## src/rtl/rmw_long_latency_tbl_if.sv

```systemverilog
// Table request/response bundle for rmw_long_latency_tbl, plus shared widths.
// master = cache side, slave = table side.
package rmw_long_latency_pkg;
  localparam int ID_W   = 4;
  localparam int WORD_W = 32;
  localparam int TAG_W  = 4;

  typedef logic [ID_W-1:0]   id_t;
  typedef logic [WORD_W-1:0] word_t;
  typedef logic [TAG_W-1:0]  tag_t;

  typedef struct packed {
    logic vld;
    id_t  id;
    tag_t tag;
  } rd_req_t;
endpackage

interface rmw_long_latency_tbl_if;
  import rmw_long_latency_pkg::*;

  logic  tbl_rd_r;
  id_t   tbl_rd_id_r;
  tag_t  tbl_rd_itag_r;
  logic  tbl_wr_r;
  id_t   tbl_wr_id_r;
  word_t tbl_wr_word_r;
  logic  tbl_rd_word_vld_r;
  word_t tbl_rd_word_r;
  tag_t  tbl_rd_ctag_r;
  logic  tbl_busy_r;

  modport master (
    output tbl_rd_r, tbl_rd_id_r, tbl_rd_itag_r,
    output tbl_wr_r, tbl_wr_id_r, tbl_wr_word_r,
    input  tbl_rd_word_vld_r, tbl_rd_word_r,
    input  tbl_rd_ctag_r, tbl_busy_r
  );

  modport slave (
    input  tbl_rd_r, tbl_rd_id_r, tbl_rd_itag_r,
    input  tbl_wr_r, tbl_wr_id_r, tbl_wr_word_r,
    output tbl_rd_word_vld_r, tbl_rd_word_r,
    output tbl_rd_ctag_r, tbl_busy_r
  );
endinterface

```

## src/rtl/rmw_long_latency_tbl.sv

```systemverilog
// Long-latency backing word table: reads answer LATENCY cycles later.
// Define RMW_LONG_LATENCY_TBL_WR_FWD_EN to forward a same-cycle write.
module rmw_long_latency_tbl
  import rmw_long_latency_pkg::*;
#(
  parameter int LATENCY = 8
) (
  input logic clk,
  input logic rst,
  rmw_long_latency_tbl_if.slave tbl
);

  localparam int DEPTH = 2**ID_W;

  word_t   mem_q [DEPTH];
  rd_req_t rd_in;
  rd_req_t last;
  logic    pipe_busy;
  word_t   rd_word_d;
  logic    vld_q;
  word_t   word_q;
  tag_t    ctag_q;
  logic    busy_q;

  // pack the incoming read request
  always_comb begin
    rd_in.vld = tbl.tbl_rd_r;
    rd_in.id  = tbl.tbl_rd_id_r;
    rd_in.tag = tbl.tbl_rd_itag_r;
  end

  // output register is the final stage; the
  // shift register holds the LATENCY-1 before it
  if (LATENCY == 1) begin : g_nopipe
    assign last      = rd_in;
    assign pipe_busy = 1'b0;
  end else begin : g_pipe
    rd_req_t pipe_q [LATENCY-1];

    // shift read requests toward the output stage
    always_ff @(posedge clk) begin
      if (rst) begin
        for (int i = 0; i < LATENCY-1; i++)
          pipe_q[i] <= '0;
      end else begin
        pipe_q[0] <= rd_in;
        for (int i = 1; i < LATENCY-1; i++)
          pipe_q[i] <= pipe_q[i-1];
      end
    end

    assign last = pipe_q[LATENCY-2];

    // any read still travelling the pipe
    always_comb begin
      pipe_busy = 1'b0;
      for (int i = 0; i < LATENCY-1; i++)
        pipe_busy = pipe_busy | pipe_q[i].vld;
    end
  end

  // table storage, cleared on reset
  always_ff @(posedge clk) begin
    if (rst) begin
      for (int i = 0; i < DEPTH; i++)
        mem_q[i] <= '0;
    end else if (tbl.tbl_wr_r) begin
      mem_q[tbl.tbl_wr_id_r] <= tbl.tbl_wr_word_r;
    end
  end

  // response word, optionally bypassing a same-cycle write
  always_comb begin
    rd_word_d = mem_q[last.id];
`ifdef RMW_LONG_LATENCY_TBL_WR_FWD_EN
    if (tbl.tbl_wr_r && (tbl.tbl_wr_id_r == last.id))
      rd_word_d = tbl.tbl_wr_word_r;
`else
    rd_word_d = mem_q[last.id];
`endif
  end

  // registered response and busy flag
  always_ff @(posedge clk) begin
    if (rst) begin
      vld_q  <= 1'b0;
      word_q <= '0;
      ctag_q <= '0;
      busy_q <= 1'b0;
    end else begin
      vld_q  <= last.vld;
      busy_q <= tbl.tbl_rd_r | pipe_busy;
      if (last.vld) begin
        word_q <= rd_word_d;
        ctag_q <= last.tag;
      end
    end
  end

  assign tbl.tbl_rd_word_vld_r = vld_q;
  assign tbl.tbl_rd_word_r     = word_q;
  assign tbl.tbl_rd_ctag_r     = ctag_q;
  assign tbl.tbl_busy_r        = busy_q;

endmodule
```

## src/flat_wrapper.sv

```systemverilog
// flat-port wrapper written by rule: the top's interface ports become plain ports
module rmw_long_latency_tbl_flat import rmw_long_latency_pkg::*;
#(
  parameter int LATENCY = 8
)
  (clk, rst, tbl_tbl_rd_r, tbl_tbl_rd_id_r, tbl_tbl_rd_itag_r, tbl_tbl_wr_r, tbl_tbl_wr_id_r, tbl_tbl_wr_word_r, tbl_tbl_rd_word_vld_r, tbl_tbl_rd_word_r, tbl_tbl_rd_ctag_r, tbl_tbl_busy_r);
  rmw_long_latency_tbl_if tbl_i ();
  input logic clk;
  input logic rst;
  input wire logic [$bits(tbl_i.tbl_rd_r)-1:0] tbl_tbl_rd_r;
  input wire logic [$bits(tbl_i.tbl_rd_id_r)-1:0] tbl_tbl_rd_id_r;
  input wire logic [$bits(tbl_i.tbl_rd_itag_r)-1:0] tbl_tbl_rd_itag_r;
  input wire logic [$bits(tbl_i.tbl_wr_r)-1:0] tbl_tbl_wr_r;
  input wire logic [$bits(tbl_i.tbl_wr_id_r)-1:0] tbl_tbl_wr_id_r;
  input wire logic [$bits(tbl_i.tbl_wr_word_r)-1:0] tbl_tbl_wr_word_r;
  output wire logic [$bits(tbl_i.tbl_rd_word_vld_r)-1:0] tbl_tbl_rd_word_vld_r;
  output wire logic [$bits(tbl_i.tbl_rd_word_r)-1:0] tbl_tbl_rd_word_r;
  output wire logic [$bits(tbl_i.tbl_rd_ctag_r)-1:0] tbl_tbl_rd_ctag_r;
  output wire logic [$bits(tbl_i.tbl_busy_r)-1:0] tbl_tbl_busy_r;
  assign tbl_i.tbl_rd_r = tbl_tbl_rd_r;
  assign tbl_i.tbl_rd_id_r = tbl_tbl_rd_id_r;
  assign tbl_i.tbl_rd_itag_r = tbl_tbl_rd_itag_r;
  assign tbl_i.tbl_wr_r = tbl_tbl_wr_r;
  assign tbl_i.tbl_wr_id_r = tbl_tbl_wr_id_r;
  assign tbl_i.tbl_wr_word_r = tbl_tbl_wr_word_r;
  assign tbl_tbl_rd_word_vld_r = tbl_i.tbl_rd_word_vld_r;
  assign tbl_tbl_rd_word_r = tbl_i.tbl_rd_word_r;
  assign tbl_tbl_rd_ctag_r = tbl_i.tbl_rd_ctag_r;
  assign tbl_tbl_busy_r = tbl_i.tbl_busy_r;
  rmw_long_latency_tbl #(.LATENCY(LATENCY)) u_core (.clk(clk), .rst(rst), .tbl(tbl_i));
endmodule
```

## config.mk

```make
export PLATFORM = asap7
export DESIGN_NAME = rmw_long_latency_tbl_flat
export DESIGN_NICKNAME = d
export VERILOG_FILES = /design/src/rtl/rmw_long_latency_tbl_if.sv /design/src/rtl/rmw_long_latency_tbl.sv /design/src/flat_wrapper.sv
export SDC_FILE = /design/constraint.sdc
export NUM_CORES = 1
export LEC_CHECK = 0
export BUFFER_PORTS_ARGS = -buffer_cell BUFx2_ASAP7_75t_R
export CAP_MARGIN = 20
export CORE_AREA = 1 1 29.7 29.9
export CORNER = BC
export DETAILED_ROUTE_END_ITERATION = 10
export DIE_AREA = 0 0 30.7 30.9
export HOLD_SLACK_MARGIN = 5.0
export PLACE_DENSITY = 0.78
export SETUP_SLACK_MARGIN = 15.0
export SYNTH_ARGS = -nofsm -noshare
export SYNTH_HDL_FRONTEND = slang
export SYNTH_SLANG_ARGS = --single-unit
```

## constraint.sdc

```tcl
# times in ps, capacitances in fF
create_clock -name clk -period 240 [get_ports clk]
set_input_delay 48 -clock clk [delete_from_list [all_inputs] [get_ports clk]]
set_output_delay 48 -clock clk [all_outputs]
set_load 10 [all_outputs]
```

==> flow_results.org, run 1 <==
** Run status
- Status :: finished with violations
- Violated checks :: max-slew violations

** Final layout
- From synthesis to final layout, the design area changed by 5.42%.
- Cells fill between 50% and 60% of the core in the end.
- Once layout is complete, the cells apart from fillers number between 3k and 4k.
- 0 antenna diodes ended up in the layout.
- In the final layout, the share of cells above drive strength 1 is 39.2%.
- The filler cells instantiated in the layout total around 3.8k.
- In the final design database the tool counted around 3.0k nets.

** Die
- The die covers 949 um2.
- Measured along the x axis, the die boundary spans just over 30 um.
- # IOs :: 86
- Once the floorplan was initialized, standard cells occupied between 40% and 50% of the core.
- # rows :: about 110
- Area inside the core boundary :: slightly above 800 um2
- The die is 30.9 um tall.

** Timing
- The number of hold violations in the final report is 0.
- Clock period minus worst slack :: ~230 ps
- Timing-limited maximum frequency :: between 4 and 5 GHz
- For the final routed database, the setup TNS stands at 0 ps.
- Slew Limit Headroom :: -4.43%
- Tcrit/Tclk final :: between 90% and 100%
- Unrepaired setup endpoints after global routing :: yes
- The number of pins with negative max-slew slack in the final report was 38.
- Final setup violation count :: 0
- For the pin with the worst max-slew slack, the measured transition is approximately 330 ps.
- The clock arrives with 9.87 ps of skew.

** Global route
- Maximum number of pins on one net before global-route repair :: between 90 and 100
- Summed over all layers, the global routing overflow is 0.
- Wire length of the first global-routing pass :: roughly 14000 um
- The number of global-route vias before repair was between 20k and 30k.
- Global router's overall resource usage :: a little under an eighth

** Clock network
- TritonCTS built the clock tree.
- Max clock buf depth :: 3
- In this run the number of H-tree levels came out at 1.
- Clock-pin slew was measured on the worst setup and hold paths at about 20 ps.
- After clock tree synthesis, the setup repair step added 0 buffers.
- The number of clock buffers added by TritonCTS is 30.
- Clock insertion delay at the later pin of the skew report :: ~82 ps
- Buffer type at the clock tree root :: BUFx8
- The clock net in this run drives a total of around 610 sinks.

** Setup path
- On the worst path, the slowest cell contributes a delay of roughly 58 ps.
- Depth of the worst register-to-register path :: 6
- Kind of critical path :: flip-flop to flip-flop
- Family with the most delay on the worst path :: flip-flops
- The critical path contains buffers and inverters numbering 2 combined.
- Sort of element at the start of the critical path :: flip-flop
- Ordered cell list for the critical path :: BUFx12f -> BUFx6f -> NAND2x1 -> AO33x2 -> OR4x1 -> OA211x2
- Slowest cell on the critical path :: DFFHQNx3
- For the worst setup path, the data required time is roughly 310 ps.
- The worst setup path is captured at a flip-flop.
- Arrival time of the worst setup path :: ~300 ps
- Logic depth of the worst setup path including buffers :: 6
- In this run the worst path has a maximum fanout of 31.

** Synthesis
- Average instance area after synthesis :: about 0.14 um2
- Leading cell types by total area after synthesis :: DFFHQNx1, OA21x2, OAI21x1, NAND2x1, OA211x2
- Share of the synthesized area in the top cell type :: 44.0%
- The number of nets in the synthesized netlist is approximately 3.0k.
- Number of synthesized register bits :: between 600 and 700
- For this run, the number of Yosys warnings is 2.
- The share of the Yosys chip area taken by registers is between 40% and 50%.
- Cell type contributing the most total cell area after synthesis :: DFFHQNx1
- After synthesis, the netlist uses 22 different library cells.
- The synthesized netlist occupies a cell area of about 400 um2.
- Number of standard cells after synthesis :: 2988

** Power and ir drop
- Dividing total power by cell area gives a power density of around 18000 mW/mm2.
- Static leakage :: approximately 300 nW
- The worst-case IR drop observed on VDD is between 9 and 10 mV.

** Hold path
- Instance count along the most critical hold path :: 3
- Type of the tightest min-delay check :: input port to flip-flop

** Routing
- TritonRoute pass-1 iters :: 4
- Detailed Route Iter0 Violations :: approximately 760
- The detail route stage leaves a number of antenna-violating nets equal to 0.
- Drt total wl :: a little under 10000 um
- In the routed design, unresolved DRC markers number 0.
- Drt wl/cell :: around 3 um
- Vias per cell :: a little under 9
- The routed layout has between 20k and 30k vias.

** Place
- Port Buffers :: 85
- Once detailed placement completed, the half-perimeter wirelength came to ~6100 um.
- GPL Wtd Cong :: around 0.59
- In this run, placement finished with an instance count of 3140.

** Job
- Max_cap viols :: 0
report_power, final:
part	total, mW	switching, mW	leakage (nW)	internal (mW)
Sequential	4.02	0.0580	101	3.96
Clock	2.98	1.37	13.8	1.61
Combinational	0.517	0.314	191	0.203
Total	7.51	1.74	305	5.77
final cells by class:
type                       count  area, um2  share of cell area (%)
clock buffer                  48       13.4                    3.14
tap                          266       7.76                    1.81
clock inverter                 8      0.671                   0.157
multi-input combinational   1801        191                    44.5
timing repair buffer         282       26.4                    6.17
inverter                     241       10.7                    2.49
sequential                   613        179                    41.8
path summary, 6_finish.rpt:
| check | start | to | slack [ps] |
|---|---|---|---|
| worst max-delay path | u_core.g_pipe.pipe_q[0][58] | u_core.tbl.tbl_rd_word_r[10] | 9 |
| worst max register to register | u_core.g_pipe.pipe_q[0][58] | u_core.tbl.tbl_rd_word_r[10] | 9 |
| worst min-delay path | tbl_tbl_wr_word_r[3] | u_core.mem_q[13][3] | 8 |
| worst min register to register | u_core.g_pipe.pipe_q[0][9] | u_core.g_pipe.pipe_q[0][18] | 28 |
worst reg2reg max path, delay by kind of cell (launching register included):
kind | cells | stage delay, ps
simple gates | 2 | 42
flops | 1 | 58
buf+inv | 2 | 68
compound gates | 2 | 58
routing by layer:
layer | GRT usage, % | wire length, um | vias up
M7 | 0 | 0 | -
M6 | 0 | 3 | 0
M5 | 1.50 | 179 | 4
M4 | 2.54 | 1370 | 175
M3 | 25.4 | 4910 | 2248
M2 | 28.3 | 3200 | 16000
M1 | - | - | 10500
what timing repair did:
| item | CTS | global route |
|---|---|---|
| endpoints found under the hold margin | 489 | 0 |
| hold buffers | 63 | 0 |
| resized for setup | 0 | 6 |
| endpoints found under the setup margin | 0 | 10 |
cells in the mapped netlist (all sizes together):
library cell  number
AND2              14
NAND2            337
OR2                1
OR4               65
OR3                4
OA211            228
AO32             169
DFFHQN           613
NOR2              59
INV              241
AND4               4
OAI21            343
BUF              333
AO33              32
OA21             544
AND5               1
cell usage in the layout, fill, tap and decap left out:
cell type  synthesis  layout
AND2x4             0       1
AND4x2             0       1
BUFx4f             5       6
INVx3              2       5
INVx1            239     238
NOR2x1            59      59
INVx6              0       1
AO33x2            32      32
BUFx12f            1       2
OR2x2              1       1
OA21x2           544     544
AND2x2            14      13
BUFx12             0       6
AND5x1             1       1
BUFx16f            0      28
BUFx24             0       4
BUFx2            251     148
AO32x1           169     169
OA211x2          228     228
NAND2x1          332     330
OR4x1             65      65
OR3x2              0       4
DFFHQNx3           0       1
DFFHQNx1         613     612
BUFx8              0       4
AND4x1             4       3
BUFx6f            14      59
INVx4              0       1
OAI21x1          343     343
INVx2              0       1
INVx5              0       3
NAND2x2            5       7
BUFx3             62      73
cells by family (layout without fill, tap and decap cells):
group | Yosys count | in the layout | share of synthesized area, %
AO/OA/AOI/OAI | 1316 | 1316 | 36.1
buffers and inverters | 574 | 579 | 9.16
AND/OR/NAND/NOR | 485 | 485 | 10.8
flip-flops | 613 | 613 | 44.0
flip-flops by register name, summed over array words and instances (netlist names):
signal	count
u_core.mem_q	512
u_core.g_pipe.pipe_q	63
u_core.tbl.tbl_rd_word_r	32
u_core.tbl.tbl_rd_ctag_r	4
u_core.tbl.tbl_busy_r	1
u_core.tbl.tbl_rd_word_vld_r	1
per-stage QoR:
step | hold WS (ps) | area, um2 | power [mW] | worst slack, ps
after floorplan | 32.8 | 406 | 4.56 | 34.5
after global placement | 32.9 | 409 | 4.63 | 13.8
after detailed placement | 33.0 | 409 | 4.64 | 12.5
after CTS | 5.10 | 428 | 7.51 | 19.5
after global routing | 7.23 | 428 | 7.62 | 12.4
final | 7.90 | 428 | 7.51 | 8.56
Note: power is estimated with default switching activity, not from simulation.
==> inputs of run 2 (changes only) <==
--- a/config.mk
+++ b/config.mk
@@ -7,12 +7,13 @@
 export LEC_CHECK = 0
 export BUFFER_PORTS_ARGS = -buffer_cell BUFx2_ASAP7_75t_R
 export CAP_MARGIN = 20
-export CORE_AREA = 1 1 29.7 29.9
+export CORE_AREA = 1 1 31.2 28.4
 export CORNER = BC
 export DETAILED_ROUTE_END_ITERATION = 10
-export DIE_AREA = 0 0 30.7 30.9
+export DIE_AREA = 0 0 32.2 29.4
 export HOLD_SLACK_MARGIN = 5.0
 export PLACE_DENSITY = 0.78
+export REMOVE_ABC_BUFFERS = 1
 export SETUP_SLACK_MARGIN = 15.0
 export SYNTH_ARGS = -nofsm -noshare
 export SYNTH_HDL_FRONTEND = slang
==> flow_results.org, run 2 (synthesis gave the netlist of run 1 again) <==
** Global route
- The combined global-route utilization of all metal layers was 11.3% (-0.66 points).
- Grt total ovfl :: 0 (unchanged)
- Maximum number of pins on one net before global-route repair :: 96 (+5.5%)
- The number of global-route vias before repair is 25.8k (+1.6%).
- The first-pass GRT wire length is 13900 um (-3.8%).

** Routing
- Drt total wl :: 9280 um (-4.1%)
- The count of routing violations after the opening detailed-route iteration was 725 (-4.4%).
- Number of nets with antenna violations after routing :: 0 (unchanged)
- The DRC violation count after routing is 0 (unchanged).
- The total via count after detailed routing came to 29.0k (+0.20%).
- Drt wl/cell :: 2.83 um (-4.7%)
- TritonRoute pass-1 iters :: 6 (+2)
- Vias per cell :: 8.83 (-0.44%)

** Place
- Placement Setup Slack :: -12.7 ps (-25.2 ps)
- GPL Wtd Cong :: 0.571 (-2.5%)
- The half-perimeter wire length after detailed placement came to 5640 um (-7.7%).
- Port Buffers :: 85 (unchanged)

** Hold path
- The min-delay analysis places its worst path in the category input port to flip-flop.
- Instance count along the most critical hold path :: 3 (unchanged)
- The worst hold path terminates at u_core.mem_q[12][8].
- Hold path startpoint :: tbl_tbl_wr_word_r[8]

** Timing
- Fin Clk Skew :: 10.6 ps (+0.750 ps)
- Final setup violation count :: 0 (unchanged)
- The worst hold margin came to 7.99 ps (+0.0824 ps).
- The transition time of the tightest slew-check pin came to 265 ps (-69.6 ps).
- The number of pins with negative max-slew slack in the final report came to 0 (-100%).
- Tcrit/Tclk final :: 95.5% (-0.98 points)
- Post-Route Setup TNS :: 0 ps (unchanged)
- The final period demand of the worst path came to 229 ps (-2.35 ps).
- The worst slew slack as a fraction of its limit was 17.3% (+22 points).
- Slack of the critical path :: 10.9 ps (+2.35 ps)
- The highest achievable clock rate was 4.37 GHz (+1.0%).
- The number of hold violations in the final report was 0 (unchanged).
- Unrepaired setup endpoints after global routing :: yes

** Die
- The floorplan core area is 822 um2 (+0.13%).
- # IOs :: 86 (unchanged)
- The starting density of the core is 49.4% (-0.063 points).
- The chip width was 32.2 um (+4.9%).
- # rows :: 101 (-4.7%)
- The overall die height is 29.4 um (-4.9%).
- The die footprint is 947 um2 (-0.21%).

** Final layout
- The diode insertion count for antenna repair came to 0 (unchanged).
- Final nets :: 3052 (+1.2%)
- Largest register FFs :: 512 (unchanged)
- Most common library cell in the layout ignoring fill and taps :: DFFHQNx1
- Proportion of layout cells with a drive suffix above 1 :: 39.9% (+0.68 points)
- The number of fill cells was 3791 (-0.73%).
- u_core.mem_q holds more flip-flops than any other register.
- Top library cells by usage in the layout, fill and taps aside :: DFFHQNx1, OA21x2, OAI21x1
- Utilization after layout :: 52.7% (+0.56 points)
- The area used by multi-input combinational logic is 191 um2 (unchanged).
- Reg area :: 179 um2 (unchanged)
- The area growth from synthesis to layout is 6.68%.

** Setup path
- Slowest cell on the critical path :: DFFHQNx3
- Reg-to-reg critical path startpoint :: u_core.g_pipe.pipe_q[0][58]
- The worst endpoint data arrival time is 302 ps (-2 ps).
- Sort of element at the start of the critical path :: flip-flop
- Depth of the worst register-to-register path :: 8 (+2)
- The worst setup path is captured at a flip-flop.
- The endpoint identified for the worst register-to-register timing path is u_core.tbl.tbl_rd_word_r[25].
- Kind of critical path :: flip-flop to flip-flop
- Walking the worst path, the cells encountered are BUFx6f -> INVx8 -> BUFx4 -> BUFx3 -> NAND2x1 -> AO33x2 -> OR4x1 -> OA211x2.
- The required time of the critical path was 313 ps (about the same).
- Largest stage delay on the critical path :: 53 ps (-5 ps)
- The maximum fanout along the worst path was 8 (-74%).
- Setup slack of the most critical reg-to-reg path :: 11 ps (+2 ps)

** Power and ir drop
- Worst vdd ir :: 11.2 mV (+12%)
- Total power density per cell area :: 17100 mW/mm2 (-2.7%)
- Static leakage :: 316 nW (+3.6%)

** Job
- The number of max-cap violations is 0 (unchanged).

** Run status
- The run finished with clean final reports.

** Clock network
- The root buffer cell chosen for the clock tree is BUFx8.
- The maximum clock insertion buffer count came to 3 (unchanged).
- H-tree Lvls :: 1 (unchanged)
- Clock insertion delay at the later pin of the skew report :: 81 ps (about the same)
- CTS sink cnt :: 613 (unchanged)
- Clock buffers created by TritonCTS :: 30 (unchanged)
- Post-CTS clock slew at the launch and capture registers of the worst setup and hold paths :: 20 ps (about the same)
- CTS tree :: built
==> run 2: cell types whose count changed in the layout (fill, tap and decap cells not counted), sizes merged <==
cell     delta
BUF        +36
CKINVDC     +1
INV         -3
==> run 2: routing by layer <==
| layer | global-route usage, % | vias to the layer above | wire, um |
|---|---|---|---|
| M4 | 2.14 | 187 | 1250 |
| M6 | 0 | 0 | 2 |
| M2 | 26.9 | 15900 | 3220 |
| M3 | 24.0 | 2253 | 4630 |
| M7 | 0 | - | 0 |
| M5 | 1.56 | 5 | 180 |
| M1 | - | 10600 | - |
==> run 2: through the flow <==
stage          cells  power [mW]  instance area, um2
5_1_grt         3280        7.52                 433
3_5_place_dp    3136        4.64                 410
6_report        3280        7.40                 433
2_1_floorplan   2655        4.46                 380
4_1_cts         3252        7.41                 428
3_3_place_gp    3136        4.63                 410
==> run 2: power by group <==
| part | switching [mW] | total, mW | internal [mW] |
|---|---|---|---|
| Combinational | 0.308 | 0.513 | 0.205 |
| Clock | 1.35 | 2.87 | 1.52 |
| Sequential | 0.0575 | 4.02 | 3.96 |
==> run 2: worst max-delay path, delay by kind of cell, from the launching register on <==
family,cells,cell delay [ps]
flip-flops,1,53
buffers and inverters,4,71
AO/OA/AOI/OAI,2,56
AND/OR/NAND/NOR,2,34
==> run 2: worst max path at each step <==
stage | depth (start not counted) | slack, ps | from | end
2_1_floorplan | 4 | -1429 | u_core.g_pipe.pipe_q[0][58] | u_core.tbl.tbl_rd_word_r[13]
3_3_place_gp | 7 | -9 | rst | u_core.mem_q[3][16]
3_5_place_dp | 7 | -13 | rst | u_core.mem_q[3][16]
4_1_cts | 6 | 15 | u_core.g_pipe.pipe_q[0][60] | u_core.tbl.tbl_rd_word_r[18]
5_1_grt | 8 | 9 | u_core.g_pipe.pipe_q[0][58] | u_core.tbl.tbl_rd_word_r[25]
6_report | 8 | 11 | u_core.g_pipe.pipe_q[0][58] | u_core.tbl.tbl_rd_word_r[25]
==> run 2: area by class of cell <==
cell class,count,share of cell area [%]
Inverter,241,2.47
Timing Repair Buffer,317,7.48
Clock inverter,6,0.168
Multi-Input combinational cell,1801,44.0
Sequential cell,613,41.3
Tap cell,253,1.70
Clock buffer,49,2.96
==> run 2: what timing repair did <==
action                     in CTS  in global routing
hold buffers                   61                  0
gates resized for setup         1                 30
gates cloned                    0                  7
setup endpoints to repair       1                 20
hold endpoints to repair      511                  0
setup buffers                   0                 21
==> inputs of run 3 (changes only) <==
--- a/config.mk
+++ b/config.mk
@@ -5,14 +5,16 @@
 export SDC_FILE = /design/constraint.sdc
 export NUM_CORES = 1
 export LEC_CHECK = 0
+export ABC_AREA = 1
+export ABC_CLOCK_PERIOD_IN_PS = 240
 export BUFFER_PORTS_ARGS = -buffer_cell BUFx2_ASAP7_75t_R
 export CAP_MARGIN = 20
-export CORE_AREA = 1 1 31.2 28.4
+export CORE_AREA = 1 1 31 28.2
 export CORNER = BC
 export DETAILED_ROUTE_END_ITERATION = 10
-export DIE_AREA = 0 0 32.2 29.4
+export DIE_AREA = 0 0 32 29.2
 export HOLD_SLACK_MARGIN = 5.0
-export PLACE_DENSITY = 0.78
+export PLACE_DENSITY = 0.68
 export REMOVE_ABC_BUFFERS = 1
 export SETUP_SLACK_MARGIN = 15.0
 export SYNTH_ARGS = -nofsm -noshare
==> flow_results.org, run 3 <==
** Final layout
- The fraction of layout cells with a size suffix above 1 came to 20.0% (-20 points).
- The number of nets in the finished design came to 2952 (-3.3%).
- In the layout the commonest cells are DFFHQNx1, OAI22x1, INVx1.
- Cell Count, Final, Fillers Out :: 3177 (-3.1%)
- The number of fill cells was 3825 (+0.90%).
- Count of inserted antenna diode cells :: 0 (unchanged)
- Most common library cell in the layout ignoring fill and taps :: DFFHQNx1
- Largest register FFs :: 512 (unchanged)
- Counting flops per register, the top entry is u_core.mem_q.
- The area growth from synthesis to layout is 8.52%.

** Die
- The overall die height was 29.2 um (-0.68%).
- The starting density of the core was 49.6% (+0.12 points).
- Chip width :: 32 um (-0.62%)
- The top-level I/O count is 86 (unchanged).
- # rows :: 100 (-0.99%)
- Area inside the core boundary :: 809 um2 (-1.5%)
- Overall die area :: 934 um2 (-1.3%)

** Setup path
- Data required, critical path :: 305 ps (-8 ps)
- Max Fanout on Critical Path :: 29 (+21)
- The critical path is of the flip-flop to flip-flop type.
- STA classifies the critical path startpoint as a flip-flop.
- Arrival time of the worst setup path :: 284 ps (-18 ps)
- Element type at the critical path end :: flip-flop

** Power and ir drop
- The ratio of total power to cell area is 16700 mW/mm2 (-2.4%).
- The total power was 7.25 mW (-2.0%).
- The leakage dissipation was 265 nW (-16%).
- Worst vdd ir :: 12.2 mV (+8.8%)

** Timing
- The maximum clock skew at final layout was 8.23 ps (-2.39 ps).
- The highest achievable clock rate is 4.55 GHz (+4.3%).
- The worst hold margin was 11.4 ps (+3.44 ps).
- Slew Limit Headroom :: 37.2% (+20 points)
- Slack of the critical path :: 20.3 ps (+9.41 ps)
- The number of pins with negative max-slew slack in the final report was 0 (unchanged).
- Worst slew pin tran :: 201 ps (-63.5 ps)
- Post-Route Setup TNS :: 0 ps (unchanged)
- Setup repair after global routing left no endpoint under its margin.
- Tcrit/Tclk final :: 91.5% (-3.9 points)
- The number of endpoints failing setup at the final stage was 0 (unchanged).
- Hold Violations, Final :: 0 (unchanged)
- Clock period minus worst slack :: 220 ps (-9.41 ps)

** Clock network
- Clock tree synthesis selected as its root buffer the cell BUFx8.
- The clock transition time at the flip-flop clock pins of the worst setup and hold paths was 15 ps (-5 ps).
- TritonCTS built the clock tree.
- The number of buffers created by CTS came to 31 (+3.3%).
- The total clock sinks is 613 (unchanged).
- Clock insertion delay at the later pin of the skew report :: 80 ps (about the same)
- H-tree Lvls :: 1 (unchanged)
- Max clock buf depth :: 3 (unchanged)

** Run status
- The flow ran to the end, and the final reports show no timing, DRC or antenna violations.

** Place
- The worst-case setup slack after placement was 7.90 ps (+20.6 ps).
- The number of placed instances, taps included came to 2995 (-4.5%).
- The half-perimeter wire length after detailed placement was 5880 um (+4.3%).
- Port Buffers :: 85 (unchanged)
- GPL Wtd Cong :: 0.563 (-1.5%)

** Routing
- The average wire per standard cell came to 2.80 um (-1.1%).
- Number of nets with antenna violations after routing :: 0 (unchanged)
- The mean number of vias per cell came to 8.15 (-7.7%).
- The total via count after detailed routing is 25.9k (-11%).
- Number of remaining DRC errors :: 0 (unchanged)
- Detailed Route Iter0 Violations :: 377 (-48%)
- The wire length reported by the detailed router was 8890 um (-4.2%).
- TritonRoute pass-1 iters :: 4 (-2)

** Global route
- Maximum number of pins on one net before global-route repair :: 63 (-34%)
- Grt total ovfl :: 0 (unchanged)
- The first-pass GRT wire length came to 13300 um (-4.1%).
- The combined global-route utilization of all metal layers is 11.2% (-0.087 points).
- The number of global-route vias before repair was 23.4k (-9.2%).

** Synthesis
- Cell type contributing the most total cell area after synthesis :: DFFHQNx1
- The number of warnings reported in the yosys synthesis log was 2 (unchanged).
- For this run, the leading register cell type out of synthesis is DFFHQNx1.
- The number of standard cells after synthesis came to 2764 (-7.5%).
- Cell area after technology mapping :: 401 um2 (-1.3%)
- Number of different library cells in the post-synthesis netlist :: 24 (+9.1%)
- Fraction of registers with async set or reset after synthesis :: 0% (unchanged)
- The top cell type's share of synthesized area came to 44.6% (+0.57 points).
- The most common cell in the synthesized netlist is DFFHQNx1.
- The commonest cells after synthesis are DFFHQNx1, OAI22x1, INVx1, AOI21x1, BUFx2.
- Leading cell types by total area after synthesis :: DFFHQNx1, OAI22x1, AOI21x1, OAI21x1, INVx1
- Number of synthesized register bits :: 613 (unchanged)
- The mean post-synth cell area is 0.145 um2 (+6.7%).
- The post-synthesis sequential area ratio is 44.6% (+0.57 points).

** Job
- Max_cap viols :: 0 (unchanged)

** Hold path
- Type of the tightest min-delay check :: input port to flip-flop
==> run 3: cell count changes after synthesis, sizes merged, moves of 63 or more <==
cell    change
OAI22     +480
AOI211     +64
OA211     -228
BUF        -76
OR4        -65
NOR2       +65
OAI21     -183
AO32      -169
AOI21     +325
INV       +126
NAND2     -150
OR2        +63
OA21      -480
==> run 3: power breakdown <==
part	total, mW	leakage [nW]	internal, mW	switching [mW]
clock	2.82	12.7	1.47	1.35
combinational	0.473	151	0.147	0.325
sequential	3.96	101	3.92	0.0413
total	7.25	265	5.54	1.71
==> run 3: path summary, 6_finish.rpt <==
path,cells after the start,slack (ps),end,startpoint
max,7,20,u_core.tbl.tbl_rd_word_r[28],u_core.g_pipe.pipe_q[0][59]
max reg2reg,7,20,u_core.tbl.tbl_rd_word_r[28],u_core.g_pipe.pipe_q[0][59]
min,3,11,u_core.g_pipe.pipe_q[0][46],rst
min reg2reg,1,27,u_core.g_pipe.pipe_q[0][31],u_core.g_pipe.pipe_q[0][22]
==> run 3: final cells by class <==
| class | instances | area (um2) | area share [%] |
|---|---|---|---|
| multi-input combinational | 1527 | 185 | 42.5 |
| clock buffer | 48 | 12.4 | 2.85 |
| sequential | 613 | 179 | 41.1 |
| clock inverter | 7 | 0.612 | 0.141 |
| inverter | 367 | 16.2 | 3.72 |
| timing repair buffer | 364 | 34.8 | 8.01 |
| tap | 251 | 7.32 | 1.68 |
==> run 3: kinds of logic after synthesis <==
group | Yosys count | share of synthesized area, %
AOI/OAI and AO/OA | 1129 | 37.1
and+or+nand+nor | 398 | 8.98
DFF | 613 | 44.6
buffers and inverters | 624 | 9.34
==> run 3: repair_timing <==
item,CTS,global route
endpoints found under the hold margin,42,0
hold buffers,123,0
pin swaps,0,4
setup endpoints to repair,2,9
setup buffers,2,1
gates cloned,0,1
gates resized for setup,0,1
==> run 3: through the flow <==
| step | area, um2 | utilization (%) |
|---|---|---|
| 2_1_floorplan | 380 | - |
| 3_3_place_gp | 413 | 51.0 |
| 3_5_place_dp | 413 | 51.0 |
| 4_1_cts | 435 | 53.7 |
| 5_1_grt | 435 | 53.8 |
| 6_report | 435 | 53.8 |
==> run 3: metal layers <==
metal	up-vias	wire length (um)	global-route usage [%]
M6	0	0	0
M2	14700	3570	28.0
M3	1351	4360	23.0
M1	9687	-	-
M5	0	176	1.49
M7	-	0	0
M4	124	790	1.79
==> run 3: worst max-delay path, cell delays in order, from the launching register on <==
cell and delay [ps]:
DFFHQNx3 63, BUFx6f 23, BUFx6f 26, AOI21x1 21, OAI21x1 12, AOI21x1 10, OAI21x1 11, AOI21x1 11
